<file path="config.mk">
export PLATFORM = asap7
export DESIGN_NAME = data_c_pack
export DESIGN_NICKNAME = d
export VERILOG_FILES = /design/src/rtl/data_c_pack.sv
export SDC_FILE = /design/constraint.sdc
export NUM_CORES = 1
export LEC_CHECK = 0
export ABC_AREA = 0
export BUFFER_PORTS_ARGS = -buffer_cell BUFx2_ASAP7_75t_R
export CAP_MARGIN = 20
export CORE_MARGIN = 1
export CORE_UTILIZATION = 60
export CORNER = TC
export CTS_CLUSTER_DIAMETER = 50
export DETAILED_ROUTE_END_ITERATION = 12
export HOLD_SLACK_MARGIN = 10.0
export PLACE_DENSITY = 0.85
export SYNTH_ARGS = -nofsm -noshare
export SYNTH_HDL_FRONTEND = slang
export SYNTH_SLANG_ARGS = --single-unit
</file>
<file path="constraint.sdc">
# times in ps, capacitances in fF
create_clock -name clock -period 420 [get_ports clock]
set_input_delay 42 -clock clock [delete_from_list [all_inputs] [get_ports clock]]
set_output_delay 42 -clock clock [all_outputs]
set_load 1 [all_outputs]
</file>
<file path="src/rtl/data_c_pack.sv">
// data_c_pack: packs RATIO narrow input beats LSB-first into one wide output word.
// Optional idle-timeout flush of partial words when DATA_C_PACK_FLUSH_EN is defined.
module data_c_pack #(
  parameter int ISIZE = 8,
  parameter int RATIO = 4,
  parameter int TIMEOUT = 16
) (
  input  logic                       clock,
  input  logic                       rst,
  input  logic [ISIZE-1:0]           in_data,
  input  logic                       in_valid,
  output logic                       in_ready,
  output logic [ISIZE*RATIO-1:0]     out_data,
  output logic                       out_valid,
  input  logic                       out_ready,
  output logic [$clog2(RATIO+1)-1:0] out_cnt
);
  localparam int CW = $clog2(RATIO);
  localparam int OCW = $clog2(RATIO+1);
  if (RATIO < 2 || RATIO > 16 || TIMEOUT < 2 || TIMEOUT > 1023) begin : g_bad_param
    $error("data_c_pack: parameter out of range");
  end
  logic [CW-1:0] cnt;
  logic [ISIZE*RATIO-1:0] gather, word;
  logic in_xfer, complete, flush;
  assign in_ready = !(cnt == CW'(RATIO-1) && out_valid && !out_ready);
  assign in_xfer = in_valid && in_ready;
  assign complete = in_xfer && cnt == CW'(RATIO-1);
  always_comb begin
    word = gather;
    word[cnt*ISIZE +: ISIZE] = in_data;
  end
`ifdef DATA_C_PACK_FLUSH_EN
  localparam int IW = $clog2(TIMEOUT+1);
  logic [IW-1:0] idle;
  logic out_free;
  assign out_free = !out_valid || out_ready;
  // idle saturates so a stalled flush keeps waiting for the output register
  assign flush = cnt != '0 && !in_xfer && idle >= IW'(TIMEOUT-1) && out_free;
  always_ff @(posedge clock)
    if (rst || in_xfer || cnt == '0 || flush) idle <= '0;
    else if (idle != IW'(TIMEOUT)) idle <= idle + 1'b1;
`else
  assign flush = 1'b0;
`endif
  always_ff @(posedge clock) begin
    if (rst) begin
      cnt <= '0;
      gather <= '0;
      out_data <= '0;
      out_valid <= 1'b0;
      out_cnt <= '0;
    end else if (complete) begin
      out_data <= word;
      out_valid <= 1'b1;
      out_cnt <= OCW'(RATIO);
      cnt <= '0;
      gather <= '0;
    end else if (flush) begin
      out_data <= gather;
      out_valid <= 1'b1;
      out_cnt <= OCW'(cnt);
      cnt <= '0;
      gather <= '0;
    end else begin
      if (in_xfer) begin
        gather <= word;
        cnt <= cnt + 1'b1;
      end
      if (out_valid && out_ready) out_valid <= 1'b0;
    end
  end
endmodule

</file>
==> results of run 1 <==
-- registers in the layout, indices dropped and copies added, names as in the netlist --
| name | flops |
|---|---|
| out_data | 32 |
| gather | 24 |
| cnt | 2 |
| out_cnt | 1 |
| out_valid | 1 |
-- logic make-up (layout without fill, tap and decap cells) --
kind of cell / Yosys count / count (layout) / share of synthesized area [%]
buf+inv: 80 / 119 / 12.8
flops: 60 / 60 / 45.4
compound gates: 62 / 62 / 22.3
other cells: 1 / 2 / 0.113
xor+xnor: 1 / 1 / 0.416
simple gates: 75 / 75 / 19.0
-- synthesized netlist by cell type (2+ instances only) --
library cell	count
BUFx3	2
AND4x1	24
BUFx6f	3
DFFHQNx1	60
NOR2x1	11
NAND2x1	10
OR3x1	9
AOI211x1	24
BUFx12f	2
AND5x1	8
OR4x1	8
AO21x1	7
AO21x2	2
AOI21x1	3
INVx1	52
OR2x2	2
OA211x2	24
BUFx2	19
-- cell type report --
| type | instances | share of cell area, % |
|---|---|---|
| clock buffers | 13 | 4.45 |
| flip-flops and latches | 60 | 40.2 |
| tie cells | 2 | 0.201 |
| inverters | 54 | 5.52 |
| clock inverters | 3 | 0.502 |
| multi-input cells | 138 | 37.0 |
| repair buffers | 49 | 8.30 |
| well taps | 58 | 3.88 |
-- worst min path at each step --
| stage | startpoint | to | slack [ps] | cells after the start |
|---|---|---|---|---|
| floorplan | out_cnt[2] | out_cnt[2] | 52 | 1 |
| global placement | out_cnt[2] | out_cnt[2] | 55 | 1 |
| detailed placement | out_cnt[2] | out_cnt[2] | 56 | 1 |
| CTS | in_data[4] | gather[4] | 13 | 2 |
| global route | in_data[2] | gather[2] | 11 | 2 |
| finish | in_data[2] | gather[2] | 15 | 2 |
-- per-stage QoR --
| stage | setup WS [ps] | util, % | area, um2 | hold WS, ps | instances |
|---|---|---|---|---|---|
| floorplan | 208 | - | 38.6 | 52.0 | 280 |
| global placement | 124 | 66.2 | 41.4 | 54.6 | 361 |
| detailed placement | 121 | 66.2 | 41.4 | 55.6 | 361 |
| CTS | 54.7 | 69.6 | 43.6 | 13.2 | 377 |
| global route | 37.6 | 69.6 | 43.6 | 10.6 | 377 |
| finish | 55.2 | 69.6 | 43.6 | 15.1 | 377 |
-- report_power, final --
group	internal, W	switching, W
Combinational	0.0000144	0.0000186
Clock	0.0000911	0.0000646
Sequential	0.000179	0.00000640
-- routing by layer --
metal	vias to the layer above	track usage, %
M6	0	0
M5	0	3.66
M4	39	3.18
M7	-	0
M1	1038	-
M3	171	15.7
M2	1331	18.3
-- worst register-to-register path, delay by kind of cell (launching register included) --
family	cells	stage delay [ps]
compound gates	1	17
flops	1	101
simple gates	2	117
buf+inv	1	56
==> out/qor.csv, run 1 <==
stage,metric,value,unit
run_status,outcome,"finished, final reports clean",
sta,crit path time final,365,ps
routing,via count,2579,
clocking,Sink Count,60,
worst_setup_path,FF-to-FF setup slack,112,ps
routing,post-DR vias/cell,6.84,
final_layout,Final Net Count,326,
floorplanning,cell row count,29,
synth,sequential share of the synthesized area,45.4,%
synth,syn_area_per_cell,0.138,um2
grt,first-pass GRT wire length,1080,um
worst_setup_path,Worst path max stage delay,101,ps
sta,period utilization,86.9,%
worst_setup_path,path depth of the worst reg2reg path,4,
min_path,Hold/Removal Path Class,input port to flip-flop,
floorplanning,starting density of the core,61.7,%
sta,Slew Limit Fails,0,
sta,final hold vios,0,
clocking,CTS tree,built,
worst_setup_path,cell family with most CP delay,simple AND/OR/NAND/NOR gates,
routing,Routed WL per cell,1.75,um
final_layout,share of layout cells above drive strength 1,31.0,%
final_layout,most frequent cells in the layout,"DFFHQNx1, BUFx2, INVx1",
synth,Synth Register Bits,60,
power_and_ir_drop,Tot Pwr,0.000374,W
floorplanning,area of the core,62.6,um2
synth,"area leader, netlist",DFFHQNx1,
routing,1st-iter DRT viols,87,
synth,"Cell Area, Synth",38.6,um2
clocking,CTS Hold Buffers Added,0,
worst_setup_path,worst path required time,378,ps
placed_design,IO Port Bufs,46,
worst_setup_path,critical-path cell list,NOR2x1 > NAND2x1 > BUFx2,
worst_setup_path,crit path capture type,output port,
floorplanning,Die Ht,10.0,um
run,max-cap violations,0,
clocking,Num CTS Buffers,9,
synth,Post-synth top flop,DFFHQNx1,
clocking,cts repair resizes,0,
routing,highest routed layer,M5,
clocking,clk root buf,BUFx2,
floorplanning,die area,100,um2
clocking,Clock H-tree levels,3,
sta,fmax,2740,MHz
synth,cells after synthesis,279,
worst_setup_path,R2R Path End,out_data[8],
clocking,Worst-path clk slew,32,ps
routing,Detail Route Antenna Nets,0,
synth,yosys synthesis warning count,1,
routing,DRC,0,
worst_setup_path,Worst Path Buf+Inv,1,
final_layout,Layout area overhead,12.9,%
grt,vias in the first global route,2409,
worst_setup_path,WP data arrival,323,ps
sta,pin slew with the least headroom to its limit,157,ps
floorplanning,Die Span X,10.0,um
final_layout,Sequential cell area,17.5,um2
routing,TritonRoute pass-1 iters,2,
clocking,CTS Buffer Depth,2,
sta,Worst slew margin,50.9,%
routing,M3 wire len,307,um
grt,gr usage total,8.32,%
synth,Yosys top cell area share,45.4,%
worst_setup_path,crit path from,cnt[0],
routing,M4 wire length,72,um
worst_setup_path,Crit Reg-Reg Startpoint,cnt[0],
final_layout,diodes inserted,0,
worst_setup_path,critical path class,flip-flop to output port,
placed_design,gpl congestion,0.493,
worst_setup_path,"Slowest-stage cell, CP",DFFHQNx1,
placed_design,DP Wirelength,442,um
clocking,worst skew pair latency,61,ps
synth,Post-synth ARST share,0,%
power_and_ir_drop,Pwr Density,8590,nW/um2
routing,M2 wire length,240,um
routing,Total Routed Length,658,um
clocking,postcts setup bufs,0,
power_and_ir_drop,leakage power,38.0,nW
worst_setup_path,top fanout value on the critical path,21,
final_layout,"commonest non-fill, non-tap cell in the layout",DFFHQNx1,
grt,global route overflow,0,
synth,Unique masters post-synth,27,
final_layout,fill count,331,
floorplanning,number of top-level pins,49,
sta,setup violators final,0,
worst_setup_path,Worst setup SP type,flip-flop,
worst_setup_path,Critical Path Stages,3,
synth,main area contributors after synthesis,"DFFHQNx1, AOI211x1, OA211x2",
sta,RSZ-0062 raised after global routing,false,
power_and_ir_drop,worst vdd ir,0.00224,V
final_layout,Multi-input gate area,16.1,um2
sta,Final TNS setup,0,ps
sta,Final Skew,5.34,ps
grt,largest net degree at the start of global routing,40,
worst_setup_path,worst setup path end,in_ready,
Power figures use the tool's default switching activity.
==> inputs of run 2 (changes only) <==
--- a/config.mk
+++ b/config.mk
@@ -9,12 +9,13 @@
 export BUFFER_PORTS_ARGS = -buffer_cell BUFx2_ASAP7_75t_R
 export CAP_MARGIN = 20
 export CORE_MARGIN = 1
-export CORE_UTILIZATION = 60
+export CORE_UTILIZATION = 63
 export CORNER = TC
+export CTS_BUF_LIST = BUFx4_ASAP7_75t_R BUFx8_ASAP7_75t_R
 export CTS_CLUSTER_DIAMETER = 50
 export DETAILED_ROUTE_END_ITERATION = 12
 export HOLD_SLACK_MARGIN = 10.0
-export PLACE_DENSITY = 0.85
+export PLACE_DENSITY = 0.89
 export SYNTH_ARGS = -nofsm -noshare
 export SYNTH_HDL_FRONTEND = slang
 export SYNTH_SLANG_ARGS = --single-unit
==> run 2 against run 1 <==
Net effect:
- clock power down 26%
- first-iteration DRC count is 49% lower
- register-to-register slack improved by 3 ps
- maximum frequency is 5.7% higher
- sequential power is essentially flat
- die area shrank 3.8%
- critical endpoint unchanged
- largest cell class unchanged
- largest power group unchanged
==> out/qor.csv, run 2 (synthesis results as in run 1) <==
stage,metric,value,unit
run_status,outcome,"finished, final reports clean",
clocking,Clock H-tree levels,3,
clocking,clk root buf,BUFx4,
grt,global route overflow,0,
grt,gr usage total,8.62,%
worst_setup_path,critical path class,flip-flop to output port,
sta,fmax,2900,MHz
sta,setup violators final,0,
placed_design,Inst Count DP,360,
power_and_ir_drop,Pwr Density,7800,nW/um2
placed_design,DP Area,41.4,um2
clocking,Num CTS Buffers,9,
sta,worst hold margin,19.0,ps
clocking,Worst-path clk slew,19,ps
clocking,CTS Buffer Depth,2,
final_layout,fin util,73.0,%
final_layout,count of non-filler cells in the finished layout,374,
final_layout,max reg flops,32,
placed_design,DP Wirelength,455,um
final_layout,"commonest non-fill, non-tap cell in the layout",DFFHQNx1,
worst_setup_path,worst path required time,378,ps
clocking,worst skew pair latency,60,ps
final_layout,Largest regs,"out_data (32), gather (24), cnt (2)",
final_layout,diodes inserted,0,
final_layout,"Most flops, register",out_data,
clocking,CTS Hold Buffers Added,0,
routing,1st-iter DRT viols,44,
final_layout,Final Net Count,327,
worst_setup_path,WP data arrival,303,ps
sta,Worst slew margin,52.4,%
final_layout,final instance area,42.9,um2
routing,Routed WL per cell,1.75,um
floorplanning,number of top-level pins,49,
final_layout,Layout area overhead,11.3,%
routing,TritonRoute pass-1 iters,3,
routing,DRC,0,
grt,vias in the first global route,2447,
floorplanning,area of the core,58.8,um2
routing,Total Routed Length,656,um
final_layout,share of layout cells above drive strength 1,30.8,%
floorplanning,starting density of the core,65.6,%
floorplanning,Die Ht,9.83,um
sta,Final Skew,3.27,ps
routing,via count,2599,
routing,post-DR vias/cell,6.95,
sta,Slew Limit Fails,0,
run,max-cap violations,0,
sta,pin slew with the least headroom to its limit,152,ps
power_and_ir_drop,leakage power,37.1,nW
floorplanning,die area,96.5,um2
worst_setup_path,top fanout value on the critical path,14,
placed_design,gpl congestion,0.512,
floorplanning,cell row count,28,
min_path,Hold/Removal Path Class,input port to flip-flop,
clocking,cts repair resizes,0,
floorplanning,Die Span X,9.83,um
power_and_ir_drop,worst vdd ir,0.00172,V
placed_design,IO Port Bufs,46,
sta,crit path time final,345,ps
clocking,Sink Count,60,
worst_setup_path,Worst setup SP type,flip-flop,
grt,largest net degree at the start of global routing,40,
clocking,postcts setup bufs,0,
sta,period utilization,82.2,%
sta,RSZ-0062 raised after global routing,false,
worst_setup_path,crit path capture type,output port,
routing,Detail Route Antenna Nets,0,
grt,first-pass GRT wire length,1080,um
sta,Final TNS setup,0,ps
sta,final hold vios,0,
final_layout,most frequent cells in the layout,"DFFHQNx1, INVx1, BUFx2",
clocking,CTS tree,built,
run 2: cell types whose count changed in the layout (fill, tap and decap cells not counted), sizes merged:
cell,previous run,this run
INV,57,56
run 2: final cells by class:
type                       instances  area [um2]
sequential                        60        17.5
multi-input combinational        138        16.1
fill                             307        15.8
timing repair buffer              50        3.70
inverter                          54        2.41
tap                               56        1.63
clock buffer                      12        1.37
clock inverter                     2       0.131
tie                                2      0.0875
run 2: per-layer routing:
| metal | global-route usage [%] | vias to the layer above | part of all wire, % | wire [um] |
|---|---|---|---|---|
| M7 | 0 | - | 0 | 0 |
| M6 | 0 | 0 | 0 | 0 |
| M5 | 4.38 | 0 | 5.3 | 35 |
| M4 | 2.50 | 39 | 8.8 | 58 |
| M3 | 17.0 | 181 | 48 | 314 |
| M2 | 18.4 | 1341 | 38 | 249 |
| M1 | - | 1038 | - | - |
run 2: worst paths after layout:
kind | from | slack (ps) | cells after the start | endpoint
max | cnt[1] | 75 | 3 | in_ready
min | in_data[5] | 19 | 2 | gather[5]
max reg2reg | cnt[0] | 116 | 4 | out_data[28]
min reg2reg | out_cnt[2] | 54 | 1 | out_cnt[2]
run 2: worst max-delay path, cell delays in order (launching register included):
cell and delay [ps]:
DFFHQNx1 98, NOR2x1 76, NAND2x1 39, BUFx2 28
run 2: power by group:
part	total [W]	internal, W	switching (W)
clock network	0.000116	0.0000599	0.0000558
logic	0.0000331	0.0000144	0.0000186
registers	0.000186	0.000180	0.00000641
total	0.000335	0.000254	0.0000808
run 2: through the flow:
step | power [W] | setup WS (ps)
after global routing | 0.000343 | 65.4
after CTS | 0.000336 | 77.3
after detailed placement | 0.000226 | 118
after floorplan | 0.000221 | 208
after global placement | 0.000225 | 124
final | 0.000335 | 75.0
==> inputs of run 3 (changes only) <==
--- a/config.mk
+++ b/config.mk
@@ -9,13 +9,13 @@
 export BUFFER_PORTS_ARGS = -buffer_cell BUFx2_ASAP7_75t_R
 export CAP_MARGIN = 20
 export CORE_MARGIN = 1
-export CORE_UTILIZATION = 63
+export CORE_UTILIZATION = 52
 export CORNER = TC
 export CTS_BUF_LIST = BUFx4_ASAP7_75t_R BUFx8_ASAP7_75t_R
 export CTS_CLUSTER_DIAMETER = 50
 export DETAILED_ROUTE_END_ITERATION = 12
 export HOLD_SLACK_MARGIN = 10.0
-export PLACE_DENSITY = 0.89
+export PLACE_DENSITY = 0.79
 export SYNTH_ARGS = -nofsm -noshare
 export SYNTH_HDL_FRONTEND = slang
 export SYNTH_SLANG_ARGS = --single-unit
==> constraint.sdc (replaced) <==
# times in ps, capacitances in fF
create_clock -name clock -period 315 [get_ports clock]
set_input_delay 31.5 -clock clock [delete_from_list [all_inputs] [get_ports clock]]
set_output_delay 31.5 -clock clock [all_outputs]
set_load 1 [all_outputs]
==> run 3 against run 2 <==
Net effect:
- clock power is 52% higher
- wire length grew 5.5%
- design area grew 3.3%
- register-to-register slack got worse by 39 ps
- combinational power increased by 48%
- critical endpoint unchanged
==> out/qor.csv, run 3 (synthesis results as in run 1) <==
stage,metric,value,unit
worst_setup_path,crit path capture type,output port,
floorplanning,die area,113,um2
worst_setup_path,Worst path max stage delay,69,ps
grt,global route overflow,0,
final_layout,most frequent cells in the layout,"DFFHQNx1, BUFx2, INVx1",
final_layout,Final Net Count,339,
clocking,cts repair resizes,0,
routing,DRC,0,
grt,first-pass GRT wire length,1120,um
sta,crit path time final,281,ps
run_status,outcome,"finished, final reports clean",
final_layout,final instance area,44.4,um2
clocking,Worst-path clk slew,21,ps
clocking,Clock H-tree levels,3,
final_layout,Layout area overhead,15.0,%
sta,period utilization,89.2,%
worst_setup_path,Worst Path Buf+Inv,2,
routing,via count,2611,
power_and_ir_drop,worst vdd ir,0.00250,V
floorplanning,starting density of the core,53.7,%
final_layout,"commonest non-fill, non-tap cell in the layout",DFFHQNx1,
clocking,CTS tree,built,
power_and_ir_drop,Pwr Density,10600,nW/um2
worst_setup_path,critical path class,flip-flop to output port,
sta,Slew Limit Fails,0,
worst_setup_path,cell family with most CP delay,flip-flops,
sta,setup violators final,0,
placed_design,gpl congestion,0.531,
final_layout,share of layout cells above drive strength 1,33.7,%
worst_setup_path,top fanout value on the critical path,22,
worst_setup_path,worst path required time,284,ps
sta,final hold vios,0,
sta,RSZ-0062 raised after global routing,false,
routing,1st-iter DRT viols,101,
run,max-cap violations,0,
final_layout,diodes inserted,0,
floorplanning,area of the core,71.9,um2
final_layout,Largest regs,"out_data (32), gather (24), cnt (2)",
final_layout,max reg flops,32,
clocking,worst skew pair latency,60,ps
worst_setup_path,critical-path cell list,NOR2x1 > BUFx3 > NAND2x1 > BUFx2,
sta,pin slew with the least headroom to its limit,139,ps
grt,largest net degree at the start of global routing,36,
grt,M2 Use GR,17.3,%
routing,Routed WL per cell,1.76,um
placed_design,IO Port Bufs,46,
routing,post-DR vias/cell,6.63,
clocking,Num CTS Buffers,9,
routing,Detail Route Antenna Nets,0,
grt,gr usage total,7.71,%
floorplanning,Die Span X,10.6,um
clocking,clk root buf,BUFx4,
worst_setup_path,Worst setup SP type,flip-flop,
final_layout,"Most flops, register",out_data,
placed_design,DP Wirelength,479,um
worst_setup_path,WP data arrival,249,ps
routing,Total Routed Length,692,um
routing,TritonRoute pass-1 iters,4,
grt,most used routing layer,M2,
clocking,Sink Count,60,
sta,Final Skew,3.53,ps
clocking,CTS Buffer Depth,2,
floorplanning,cell row count,31,
min_path,Hold/Removal Path Class,input port to flip-flop,
grt,routing usage on M4,2.54,%
power_and_ir_drop,leakage power,38.7,nW
floorplanning,number of top-level pins,49,
placed_design,DP Area,42.0,um2
sta,Worst slew margin,56.6,%
sta,Final TNS setup,0,ps
grt,vias in the first global route,2470,
sta,fmax,3560,MHz
worst_setup_path,"Slowest-stage cell, CP",DFFHQNx1,
grt,M3 Use GR,14.7,%
floorplanning,Die Ht,10.6,um
-- run 3: cell types whose count changed in the layout (fill, tap and decap cells not counted), sizes merged --
cell / before / now
BUF: 62 / 77
INV: 56 / 55
-- run 3: path summary, 6_finish.rpt --
kind         startpoint            to  slack, ps  depth (start not counted)
min reg2reg  out_cnt[2]    out_cnt[2]         55                          1
max reg2reg      cnt[0]     gather[0]         77                          4
min                 rst  out_data[31]         25                          4
max              cnt[1]      in_ready         34                          4
-- run 3: worst register-to-register path, stage by stage (launching register included) --
cell and delay [ps]:
DFFHQNx1 66, BUFx3 37, NAND3x1 70, NAND2x1 20, OA211x2 40
-- run 3: timing repair --
item,CTS,global route
setup endpoints to repair,0,0
hold endpoints to repair,8,0
hold buffers,8,0
setup buffers,0,0
-- run 3: routing by layer --
layer	up-vias	wire, um
M7	-	0
M6	0	0
M5	0	35
M4	41	63
M3	152	329
M2	1354	265
M1	1064	-
-- run 3: report_power, final --
group	internal [W]	leakage (nW)	switching, W
logic	0.0000216	23.2	0.0000275
registers	0.000240	13.3	0.00000690
clock network	0.000100	2.20	0.0000757
total	0.000361	38.7	0.000110
-- run 3: cell type report --
class	count	area (um2)
fillers	364	27.5
flip-flops and latches	60	17.5
multi-input cells	138	16.1
repair buffers	62	4.64
inverters	54	2.41
well taps	62	1.81
clock buffers	15	1.75
tie cells	2	0.0875
clock inverters	1	0.0583
-- run 3: metrics by stage --
stage	cells	total power (W)	utilization, %	hold slack, ps	setup WS (ps)
3_5_place_dp	370	0.000302	58.4	55.5	73.9
4_1_cts	394	0.000472	61.7	21.9	34.9
6_report	394	0.000472	61.7	24.8	34.1
3_3_place_gp	370	0.000302	58.4	54.4	77.0
2_1_floorplan	280	0.000295	-	50.9	103
5_1_grt	394	0.000484	61.7	23.7	25.5
